===== src/rtl/load_store_unit.sv =====
// load_store_unit: single-transaction memory stage with lane steering, extension, LWL/LWR merge and store byte-enables
module load_store_unit #(
  parameter int TIMEOUT_CYCLES = 0,
  parameter int CNT_W = 16
) (
  input  logic        clk,
  input  logic        reset_n,
  input  logic        start,
  input  logic        is_store,
  input  logic [2:0]  loadcontrol,
  input  logic [1:0]  store_size,
  input  logic [31:0] addr,
  input  logic [31:0] wdata,
  input  logic [31:0] rt_old,
  input  logic [15:0] imm,
  output logic [31:0] avm_address,
  output logic        avm_read,
  output logic        avm_write,
  output logic [31:0] avm_writedata,
  output logic [3:0]  avm_byteenable,
  input  logic        avm_waitrequest,
  input  logic [31:0] avm_readdata,
  output logic        busy,
  output logic        done,
  output logic [31:0] rdata,
  output logic        addr_error,
  output logic        bus_error
);
  typedef enum logic [1:0] {IDLE, RD, WR, RESP} state_t;
  localparam logic [31:0] ONES = 32'hFFFF_FFFF;
  state_t state, nxt;
  logic [CNT_W-1:0] cnt;
  logic [2:0] lc;
  logic [1:0] k;
  logic [31:0] rto, bsh, lwl, lwr, fmt;
  logic [15:0] h;
  logic [7:0] b;
  logic [4:0] sh;
  logic is_lui, mis, to, aerr, berr;
  assign avm_read = state == RD;
  assign avm_write = state == WR;
  assign busy = state != IDLE;
  assign done = state == RESP;
  assign addr_error = done && aerr;
  assign bus_error = done && berr;
  // request classification, timeout detection and next state
  always_comb begin
    is_lui = !is_store && loadcontrol == 3'b100;
    mis = is_store ? (store_size == 2'b01 ? addr[0] : store_size[1] ? |addr[1:0] : 1'b0)
                   : (loadcontrol[2:1] == 2'b01 ? addr[0] : loadcontrol == 3'b101 ? |addr[1:0] : 1'b0);
    to = TIMEOUT_CYCLES != 0 && avm_waitrequest && cnt == CNT_W'(TIMEOUT_CYCLES - 1);
    nxt = state;
    if (state == IDLE)
      nxt = !start ? IDLE : (is_lui || mis) ? RESP : is_store ? WR : RD;
    else if (state == RD || state == WR)
      nxt = (!avm_waitrequest || to) ? RESP : state;
    else
      nxt = IDLE;
  end
  // load result formatting from the returned word and the latched lane
  always_comb begin
    sh = {k, 3'b000};
    bsh = avm_readdata >> sh;
    b = bsh[7:0];
    h = k[1] ? avm_readdata[31:16] : avm_readdata[15:0];
    lwl = (avm_readdata << (5'd24 - sh)) | (rto & (ONES >> ({1'b0, sh} + 6'd8)));
    lwr = bsh | (rto & ~(ONES >> sh));
    fmt = lc == 3'b000 ? {{24{b[7]}}, b} :
          lc == 3'b001 ? {24'h0, b} :
          lc == 3'b010 ? {{16{h[15]}}, h} :
          lc == 3'b011 ? {16'h0, h} :
          lc == 3'b110 ? lwl :
          lc == 3'b111 ? lwr : avm_readdata;
  end
  // state register
  always_ff @(posedge clk or negedge reset_n)
    if (!reset_n) state <= IDLE;
    else state <= nxt;
  // request latch, bus drive registers, wait counter and result capture
  always_ff @(posedge clk or negedge reset_n) begin
    if (!reset_n) begin
      avm_address <= '0;
      avm_writedata <= '0;
      avm_byteenable <= '0;
      lc <= '0;
      k <= '0;
      rto <= '0;
      cnt <= '0;
      rdata <= '0;
      aerr <= 1'b0;
      berr <= 1'b0;
    end else if (state == IDLE) begin
      if (start) begin
        avm_address <= {addr[31:2], 2'b00};
        avm_writedata <= store_size == 2'b00 ? {4{wdata[7:0]}} : store_size == 2'b01 ? {2{wdata[15:0]}} : wdata;
        avm_byteenable <= !is_store ? 4'hF : store_size == 2'b00 ? 4'b0001 << addr[1:0] :
                          store_size == 2'b01 ? (addr[1] ? 4'b1100 : 4'b0011) : 4'hF;
        lc <= loadcontrol;
        k <= addr[1:0];
        rto <= rt_old;
        cnt <= '0;
        aerr <= mis;
        berr <= 1'b0;
        if (is_lui) rdata <= {imm, 16'h0};
      end
    end else if (state == RD || state == WR) begin
      if (avm_waitrequest) cnt <= cnt + 1'b1;
      if (to) berr <= 1'b1;
      if (state == RD && !avm_waitrequest) rdata <= fmt;
    end
  end
endmodule


===== config.mk =====
export PLATFORM = asap7
export DESIGN_NAME = load_store_unit
export DESIGN_NICKNAME = d
export VERILOG_FILES = /design/src/rtl/load_store_unit.sv
export SDC_FILE = /design/constraint.sdc
export NUM_CORES = 1
export LEC_CHECK = 0
export ABC_CLOCK_PERIOD_IN_PS = 210
export BUFFER_PORTS_ARGS = -buffer_cell BUFx2_ASAP7_75t_R
export CAP_MARGIN = 0
export CORE_ASPECT_RATIO = 1.25
export CORE_MARGIN = 1
export CORE_UTILIZATION = 50
export CORNER = BC
export CTS_CLUSTER_SIZE = 16
export DETAILED_ROUTE_END_ITERATION = 10
export PLACE_DENSITY = 0.79
export SLEW_MARGIN = 20
export SYNTH_ARGS = -nofsm -noshare
export SYNTH_HDL_FRONTEND = slang
export SYNTH_SLANG_ARGS = --single-unit

===== constraint.sdc =====
# times in ps, capacitances in fF
create_clock -name clk -period 210 [get_ports clk]
set_input_delay 63 -clock clk [delete_from_list [all_inputs] [get_ports clk]]
set_output_delay 63 -clock clk [all_outputs]
set_load 0.5 [all_outputs]

# [Yosys cells after proc, flatten, opt, wreduce, memory -nomap -nowiden]
# Index checks and enable logic that the tools add are counted.
[op_classes] n_addsub=2 n_eq_ne=15 shift=5 mux=31 bitwise=5 reduce_logical=17
[op_table] cell="$mux W32" count=13
[op_table] cell="$and A32 B32 Y32" count=2
[op_table] cell="$or A32 B32 Y32" count=2
[op_table] cell="$not A32 Y32" count=1
[op_table] cell="$shl A32 B5 Y32" count=1
[op_table] cell="$shr A32 B5 Y32" count=1
[op_table] cell="$shr A32 B5 Y32 const A" count=1
[op_table] cell="$shr A32 B6 Y32 const A" count=1
[op_table] cell="$mux W16" count=1
[op_table] cell="$mux W4" count=4
[op_table] cell="$eq A3 B3 Y1 const B" count=4
[op_table] cell="$mux W2" count=6
[op_table] cell="$mux W1" count=7
[op_table] cell="$add A5 B4 Y6 const B" count=1
[op_table] cell="$eq A2 B1 Y1 const B" count=3
[op_table] cell="$eq A3 B2 Y1 const B" count=2
[op_table] cell="$reduce_bool A2 Y1" count=3
[op_table] cell="$sub A5 B5 Y5 const A" count=1
[op_table] cell="$eq A2 B2 Y1 const B" count=2
[op_table] cell="$logic_and A1 B1 Y1" count=4
[op_table] cell="$logic_not A2 Y1" count=2
[op_table] cell="$ne A2 B2 Y1 const B" count=2
[op_table] cell="$reduce_and A4 Y1" count=1
[op_table] cell="$shl A1 B2 Y4 const A" count=1
[op_table] cell="other kinds (7)" count=9
[totals] ff_bits=139 in_bits=154 out_inout_bits=106 wordCells=85

# [Depth between registers and ports, before layout]
# Gate-level depths: netlist of the first run.
[depth] ltp_word=13 ltp_mapped=8 mapped_depth_nobuf=6

# [Worst setup path after synthesis of the first run]
# Ideal clock, no wire load.
[synth_timing] path_kind="register to register" start="reg lc[1]" end="reg rdata[27]" setup_time_ps=14.8 t_arrival_ps=193.5 t_required_ps=195.2 slack_ps=1.8 stages_incl_launch_ff=7 path_buffers=2 synth_period_minus_slack_ps=208.2 path_cell_list="DFFASRHQNx1 > NOR2x1 > AND2x2 > BUFx2 > BUFx2 > AO221x1 > OA211x2"
[synth_between] elab_chain_len=10 elab_cells_between_ends=15 cone_classes="5 x eq/ne; 9 x mux; 1 x reduce/logical"
[synth_rtl] item="start, declared" line_no="33" text="logic [2:0] lc;"
[synth_rtl] item="start signal, assigned" line_no="98" text="lc <= loadcontrol;"
[synth_rtl] item="$eq A3 B3 Y1" line_no="73" text="lc == 3'b111 ? lwr : avm_readdata;"
[synth_rtl] item="$mux W32" line_no="73"
[synth_rtl] item="$mux W32" line_no="72" text="lc == 3'b110 ? lwl :"
[synth_rtl] item="$mux W32" line_no="71" text="lc == 3'b011 ? {16'h0, h} :"
[synth_rtl] item="$mux W32" line_no="70" text="lc == 3'b010 ? {{16{h[15]}}, h} :"
[synth_rtl] item="$mux W32" line_no="69" text="lc == 3'b001 ? {24'h0, b} :"
[synth_rtl] item="$mux W32 *" line_no="68" text="fmt = lc == 3'b000 ? {{24{b[7]}}, b} :"
[synth_rtl] item="$mux W32 *" line_no="109" text="if (state == RD && !avm_waitrequest) rdata <= fmt;"
[synth_rtl] item="$mux W32 *" line_no="106" text="end else if (state == RD || state == WR) begin"
[synth_rtl] item="$mux W32 *" line_no="92" text="end else if (state == IDLE) begin"
[synth_rtl] item="end signal, assigned" line_no="104" text="if (is_lui) rdata <= {imm, 16'h0};"
[synth_rtl] item="end signal, assigned" line_no="109"
[synth_rtl] item="end, declared" line_no="25" text="output logic [31:0] rdata,"
# Mark *: on every way between the ends. The rest lies on a longest branch, timed or not. The select of a mux whose other input is x is not followed.
# A chain may end at the register's enable or synchronous reset.

# [Worst setup path in the final report of the first run]
[layout_timing] start="reg state[1]" end="out addr_error"
[layout_between] elab_chain_len=2
[layout_rtl] item="start, declared" line_no="31" text="state_t state, nxt;"
[layout_rtl] item="start signal, assigned" line_no="78" text="else state <= nxt;"
[layout_rtl] item="$eq A2 B2 Y1" line_no="43" text="assign done = state == RESP;"
[layout_rtl] item="$logic_and A1 B1 Y1" line_no="44" text="assign addr_error = done && aerr;"
[layout_rtl] item="end, declared" line_no="26" text="output logic addr_error,"
# Every way passes these cells.

==> qor.yml, run 1 <==
fillers: 1431
cts_buffer_depth: 2
vias_per_cell: 7.264
start_util: 0.5111
cpPeakStageDelay_ps: 48
worstPathRequired_ps: 147
synthesis.area_um2: 131.8
wl_per_cell_um: 2.328
finalHoldViolCount: 0
arrival_ps: 181
grt_busiest_layer: "M3"
tritoncts: "done"
postLayoutCoreUtil: 0.6698
clock.fmax_mhz: 4098
finalCritPeriodShare: 1.162
netlist-cell-type-count: 37
io_pins: 260
gr-total-overflow: 0
crit_top_cell: "BUFx3"
period_minus_slack_ps: 244.0
synth_common_cells: "INVx1, AO21x1, DFFASRHQNx1"
finClkSkew_ps: 3.810
crit_path_end_kind: "output pin"
drt_iter0_drc: 376
peakVddDrop_uv: 9716
gp_congestion: 0.6353
dieArea_um2: 332.9
yosysMostFrequentCell: "INVx1"
failed_checks: "negative setup slack"
nets: 1635
synth_flop_cell: "DFFASRHQNx1"
rows: 66
drc: 0
worst_slack_ps: -34.02
cp-startpoint: "state[1]"
drive_gt1_frac: 0.4746
hp-class: "in -> async"
clk_pin_slew_ps: 13
cp_slowest_cell: "DFFASRHQNx1"
worstRegToRegCells: 9
leakage_nw: 97.71
via_count: 11810
rr_endpoint: "rdata[26]"
core_area_um2: 257.9
status: "finished with violations"
critPathBufInv: 4
portBuffers: 256
use_m4: 0.05182
tightest_slew_ps: 112.1
critPathKind: "reg -> out"
netlist.area_leader.share: 0.3969
syn2layout_area_growth_pct: 31.06
total_power_mw: 6.803
wirelength_mm: 3.786
htreeDepth: 4
ys_async_sr_fraction: 1.000
slew_viol_final: 0
grt_pass1_wl_mm: 5.584
synth_area_leaders: "DFFASRHQNx1, AO21x1, AND2x2"
cts.sinks: 138
die_w_um: 16.52
yosys_warnings: 1
grt.m3_usage: 0.2804
grt.total_usage: 0.1332
first_global_vias: 10880
power_density_nw_per_um2: 39380
yosysTopAreaCell: "DFFASRHQNx1"
root_buffer: "BUFx4"
setup_viol: 42
rrSetupSlack_ps: -17
syn_avg_cell_area_um2: 0.1278
cts_made_buffers: 17
die_y_um: 20.15
use_m2: 0.2671
crit_fanout: 3
cpLargestDelayFamily: "buffers and inverters"
diodes: 0
synth.ff_latch_count: 138
rsz0062_at_grt: "yes"
netlist_instances: 1031
clk_latency_ps: 63
grt_max_degree: 61
path_cells: "BUFx3, BUFx6f, OR3x1, INVx1, BUFx3"
r2r_start: "state[0]"
seq_area_frac_synth: 0.3969
maxCapViolCount: 0
detail-route-antenna-nets: 0
dr.pass1.iters: 5
hpwlAfterDp_mm: 2.869
worstSetupStartpointType: "flip-flop"
max-slew-margin-rel: 0.6498
-- per-layer routing --
layer / vias to the layer above / routed length (µm)
M1: 4281 / -
M2: 6303 / 1116
M3: 1023 / 1931
M4: 201 / 499
M5: 4 / 239
M6: 0 / 0
M7: - / 0
-- cell usage in the layout, fill, tap and decap left out, types with 5 or more instances in the layout --
master,n
OA21x2,39
AO211x2,5
OAI21x1,8
DFFASRHQNx1,138
OA33x2,5
AOI211x1,5
INVx1,148
OR4x1,6
NOR2x1,31
OA211x2,76
AOI21x1,21
BUFx6f,27
AND3x1,19
AO221x1,21
TIEHIx1,138
BUFx12f,6
AO21x1,142
OR3x1,44
BUFx2,254
AO222x2,10
AO32x1,10
BUFx10,17
AND2x2,124
NAND2x1,40
BUFx3,80
OR2x2,27
-- cell families (layout without fill, tap and decap cells) --
group,count (synthesis),after routing,share of synthesized area
buffers and inverters,232,555,0.09812
other,2,141,0.0006637
AOI/OAI and AO/OA,351,351,0.2952
and+or+nand+nor,308,309,0.2091
DFF,138,138,0.3969
-- worst register-to-register path, stage by stage, from the launching register on --
cell and delay (ps):
DFFASRHQNx1 44, BUFx3 18, BUFx6f 13, BUFx6f 12, NAND3x2 6, OR5x1 38
AND2x4 24, BUFx12f 18, OR3x1 22, OA211x2 25
-- where the power goes --
| part | leakage (nW) | switching, mW | total, mW | internal (mW) |
|---|---|---|---|---|
| logic | 77.3 | 1.80 | 3.90 | 2.10 |
| registers | 15.9 | 0.237 | 1.90 | 1.66 |
| clock network | 4.47 | 0.432 | 1.00 | 0.572 |
-- sequential cells by signal, indices dropped and copies added, names as in the netlist --
signal,flops
avm_writedata,32
rdata,32
rto,32
avm_address,30
avm_byteenable,4
lc,3
k,2
state,2
aerr,1
-- worst max-delay path by stage --
stage	slack, ps	endpoint	cells after the start
after detailed placement	-15	rdata[20]	7
after CTS	-36	addr_error	5
final	-34	addr_error	5
after global routing	-39	addr_error	5
after global placement	-13	rdata[27]	6
after floorplan	2	rdata[27]	6
-- layout make-up --
type                    count  area [µm²]  share of cell area
multi-input cells         660       67.04              0.3881
flip-flops and latches    138       52.31              0.3028
repair buffers            371       31.62              0.1831
inverters                 152       6.765             0.03916
tie cells                 141       6.167             0.03570
clock buffers              23       4.214             0.02439
well taps                 132       3.849             0.02228
clock inverters             9      0.7727            0.004473
-- timing repair --
action,CTS,global route
resized for setup,35,19
cloned,5,5
setup endpoints to repair,22,81
pin swaps,7,32
hold endpoints to repair,6,0
setup buffers,12,12
hold buffers,1,0
-- metrics by stage --
step                      setup WS (ps)  instances  TNS (ps)  hold WS [ps]  instance area (µm²)
after floorplan                   1.766       1170         0         37.01                137.9
after global placement           -13.30       1562    -169.6         39.38                162.8
after detailed placement         -15.14       1562    -209.9         39.69                162.8
after CTS                        -35.88       1611    -157.9         8.070                170.4
after global routing             -39.03       1626    -697.7         7.429                172.7
final                            -34.02       1626    -470.6         10.47                172.7
(Power assumes the default switching activity.)
==> run 2: changes to the inputs <==
- ABC_CLOCK_PERIOD_IN_PS: 210 -> 249
- CORE_UTILIZATION: 50 -> 55
- PLACE_DENSITY: 0.79 -> 0.83
- clock period: 210 -> 249 ps (I/O delays scaled with it)
==> run 2 against run 1 <==
Against the previous run:
- the run now ends clean
- sequential share of layout area grew 1.6 points
- clock skew shrank 0.39 ps
- first-iteration DRC count grew 28%
- die area shrank 8.1%
- global-route usage grew 0.28 points
- flip-flop and latch count is the same
- total power shrank 20%
- combinational power shrank 25%
- sequential power shrank 16%
- critical path depth shrank 1
- critical path type unchanged
- critical endpoint unchanged
- largest cell class unchanged
==> qor.yml, run 2 (synthesis results as in run 1) <==
portBuffers: 256  # unchanged
via_count: 11240  # -4.8%
dieArea_um2: 306.0  # -8.1%
wirelength_mm: 3.455  # -8.7%
root_buffer: "BUFx4"
fillers: 1286  # -10%
instances_no_fill: 1547  # -4.9%
wl_per_cell_um: 2.233  # -4.1%
cp-startpoint: "state[1]"
dr.pass1.iters: 4  # -1
maxCapViolCount: 0  # unchanged
grt.total_usage: 0.1360  # +0.002798
arrival_ps: 170  # -11 ps
first_global_vias: 10380  # -4.7%
status: "completed"
hp-class: "in -> async"
vias_per_cell: 7.267  # about the same
clk_pin_slew_ps: 13  # about the same
gp_congestion: 0.6264  # -1.4%
start_util: 0.5627  # +0.05163
ctsHoldBuffers: 0  # -1
power_density_nw_per_um2: 32970  # -16%
dp.cells: 1511  # -3.3%
total_power_mw: 5.410  # -20%
setup_viol: 0  # -100%
mostFrequentLayoutCells: "BUFx2, INVx1, AO21x1"
r2r_start: "k[0]"
cts.sinks: 138  # unchanged
peakVddDrop_uv: 11730  # +21%
finClkSkew_ps: 3.419  # -0.3912 ps
grt_pass1_wl_mm: 5.254  # -5.9%
htreeDepth: 4  # unchanged
period_minus_slack_ps: 244.8
diodes: 0  # unchanged
clock.fmax_mhz: 4085
drive_gt1_frac: 0.4426  # -0.03192
stdcell_area_um2: 164.1  # -5.0%
max-slew-margin-rel: 0.5293  # -0.1205
leakage_nw: 88.11  # -9.8%
wl_m2_mm: 1.031  # -7.6%
grt_max_degree: 119  # +95%
crit_path_end_kind: "output pin"
worstSetupStartpointType: "flip-flop"
rsz0062_at_grt: "yes"
dpl_cell_area_um2: 158.4  # -2.7%
core_area_um2: 234.2  # -9.2%
m3WireLength_mm: 1.678  # -13%
worstPathRequired_ps: 174  # +27 ps
slew_viol_final: 0  # unchanged
reg_top3: "avm_writedata (32), rdata (32), rto (32)"
cts_made_buffers: 17  # unchanged
drc: 0  # unchanged
routed-wl-m4_um: 514  # +3.0%
crit_fanout: 4  # +1
cts_buffer_depth: 2  # unchanged
gr-total-overflow: 0  # unchanged
rows: 63  # -4.5%
die_y_um: 19.31  # -4.2%
dp_slack_ps: 10.91  # +26.05 ps
final_common_cell: "BUFx2"
nets: 1563  # -4.4%
finalHoldViolCount: 0  # unchanged
worst_slack_ps: 4.191  # +38.21 ps
die_w_um: 15.85  # -4.1%
drt_iter0_drc: 483  # +28%
tightest_slew_ps: 150.6  # +38.56 ps
critPathKind: "reg -> out"
io_pins: 260  # unchanged
clk_latency_ps: 63  # about the same
tritoncts: "done"
finalCritPeriodShare: 0.9832
detail-route-antenna-nets: 0  # unchanged
postLayoutCoreUtil: 0.7005  # +0.03063
syn2layout_area_growth_pct: 24.48
hpwlAfterDp_mm: 2.664  # -7.1%
top_layer_used: "M6"
run 2: cell types whose count changed in the layout (fill, tap and decap cells not counted), sizes merged:
cell	delta
BUF	-71
INV	-1
OR3	-1
run 2: final cells by class:
type	instances	area, µm²	area share
clock buffers	23	4.491	0.02737
clock inverters	8	0.6853	0.004177
inverters	152	6.663	0.04061
multi-input cells	659	66.48	0.4052
flip-flops and latches	138	52.31	0.3188
well taps	126	3.674	0.02239
tie cells	141	6.167	0.03759
repair buffers	300	23.59	0.1438
run 2: per-stage QoR:
stage / hold slack, ps / TNS, ps
after floorplan: 37.01 / 0
after global placement: 39.13 / 0
after detailed placement: 39.51 / 0
after CTS: 22.73 / 0
after global routing: 19.26 / -2.719
final: 18.04 / 0
run 2: final timing paths:
path / end / slack, ps / depth (start not counted)
hold reg to reg: avm_writedata[17] / 39 / 1
setup / recovery: addr_error / 4 / 4
max in group asynchronous: rto[9] / 149 / 2
setup reg to reg: rdata[10] / 7 / 7
hold / removal: avm_writedata[1] / 18 / 1
min in group clk: rto[10] / 24 / 2
run 2: timing repair:
item                                   4_1_cts  5_1_grt
endpoints found under the hold margin        0        0
setup buffers                                4        1
resized for setup                            1        1
setup endpoints to repair                    4        2
run 2: per-layer routing:
| metal | track usage | up-vias |
|---|---|---|
| M1 | - | 4134 |
| M4 | 0.05714 | 173 |
| M6 | 0 | 0 |
| M2 | 0.2778 | 5952 |
| M5 | 0.05548 | 2 |
| M3 | 0.2781 | 981 |
| M7 | 0 | - |
run 2: power by group:
group          internal (mW)  switching [mW]  total, mW
Combinational           1.53            1.41       2.94
Sequential              1.40           0.199       1.60
Clock                  0.519           0.352      0.871
run 2: worst max-delay path, stage by stage, from the launching register on:
cell and delay (ps):
DFFASRHQNx1 50, BUFx3 20, OR3x1 19, INVx1 7, BUFx3 12
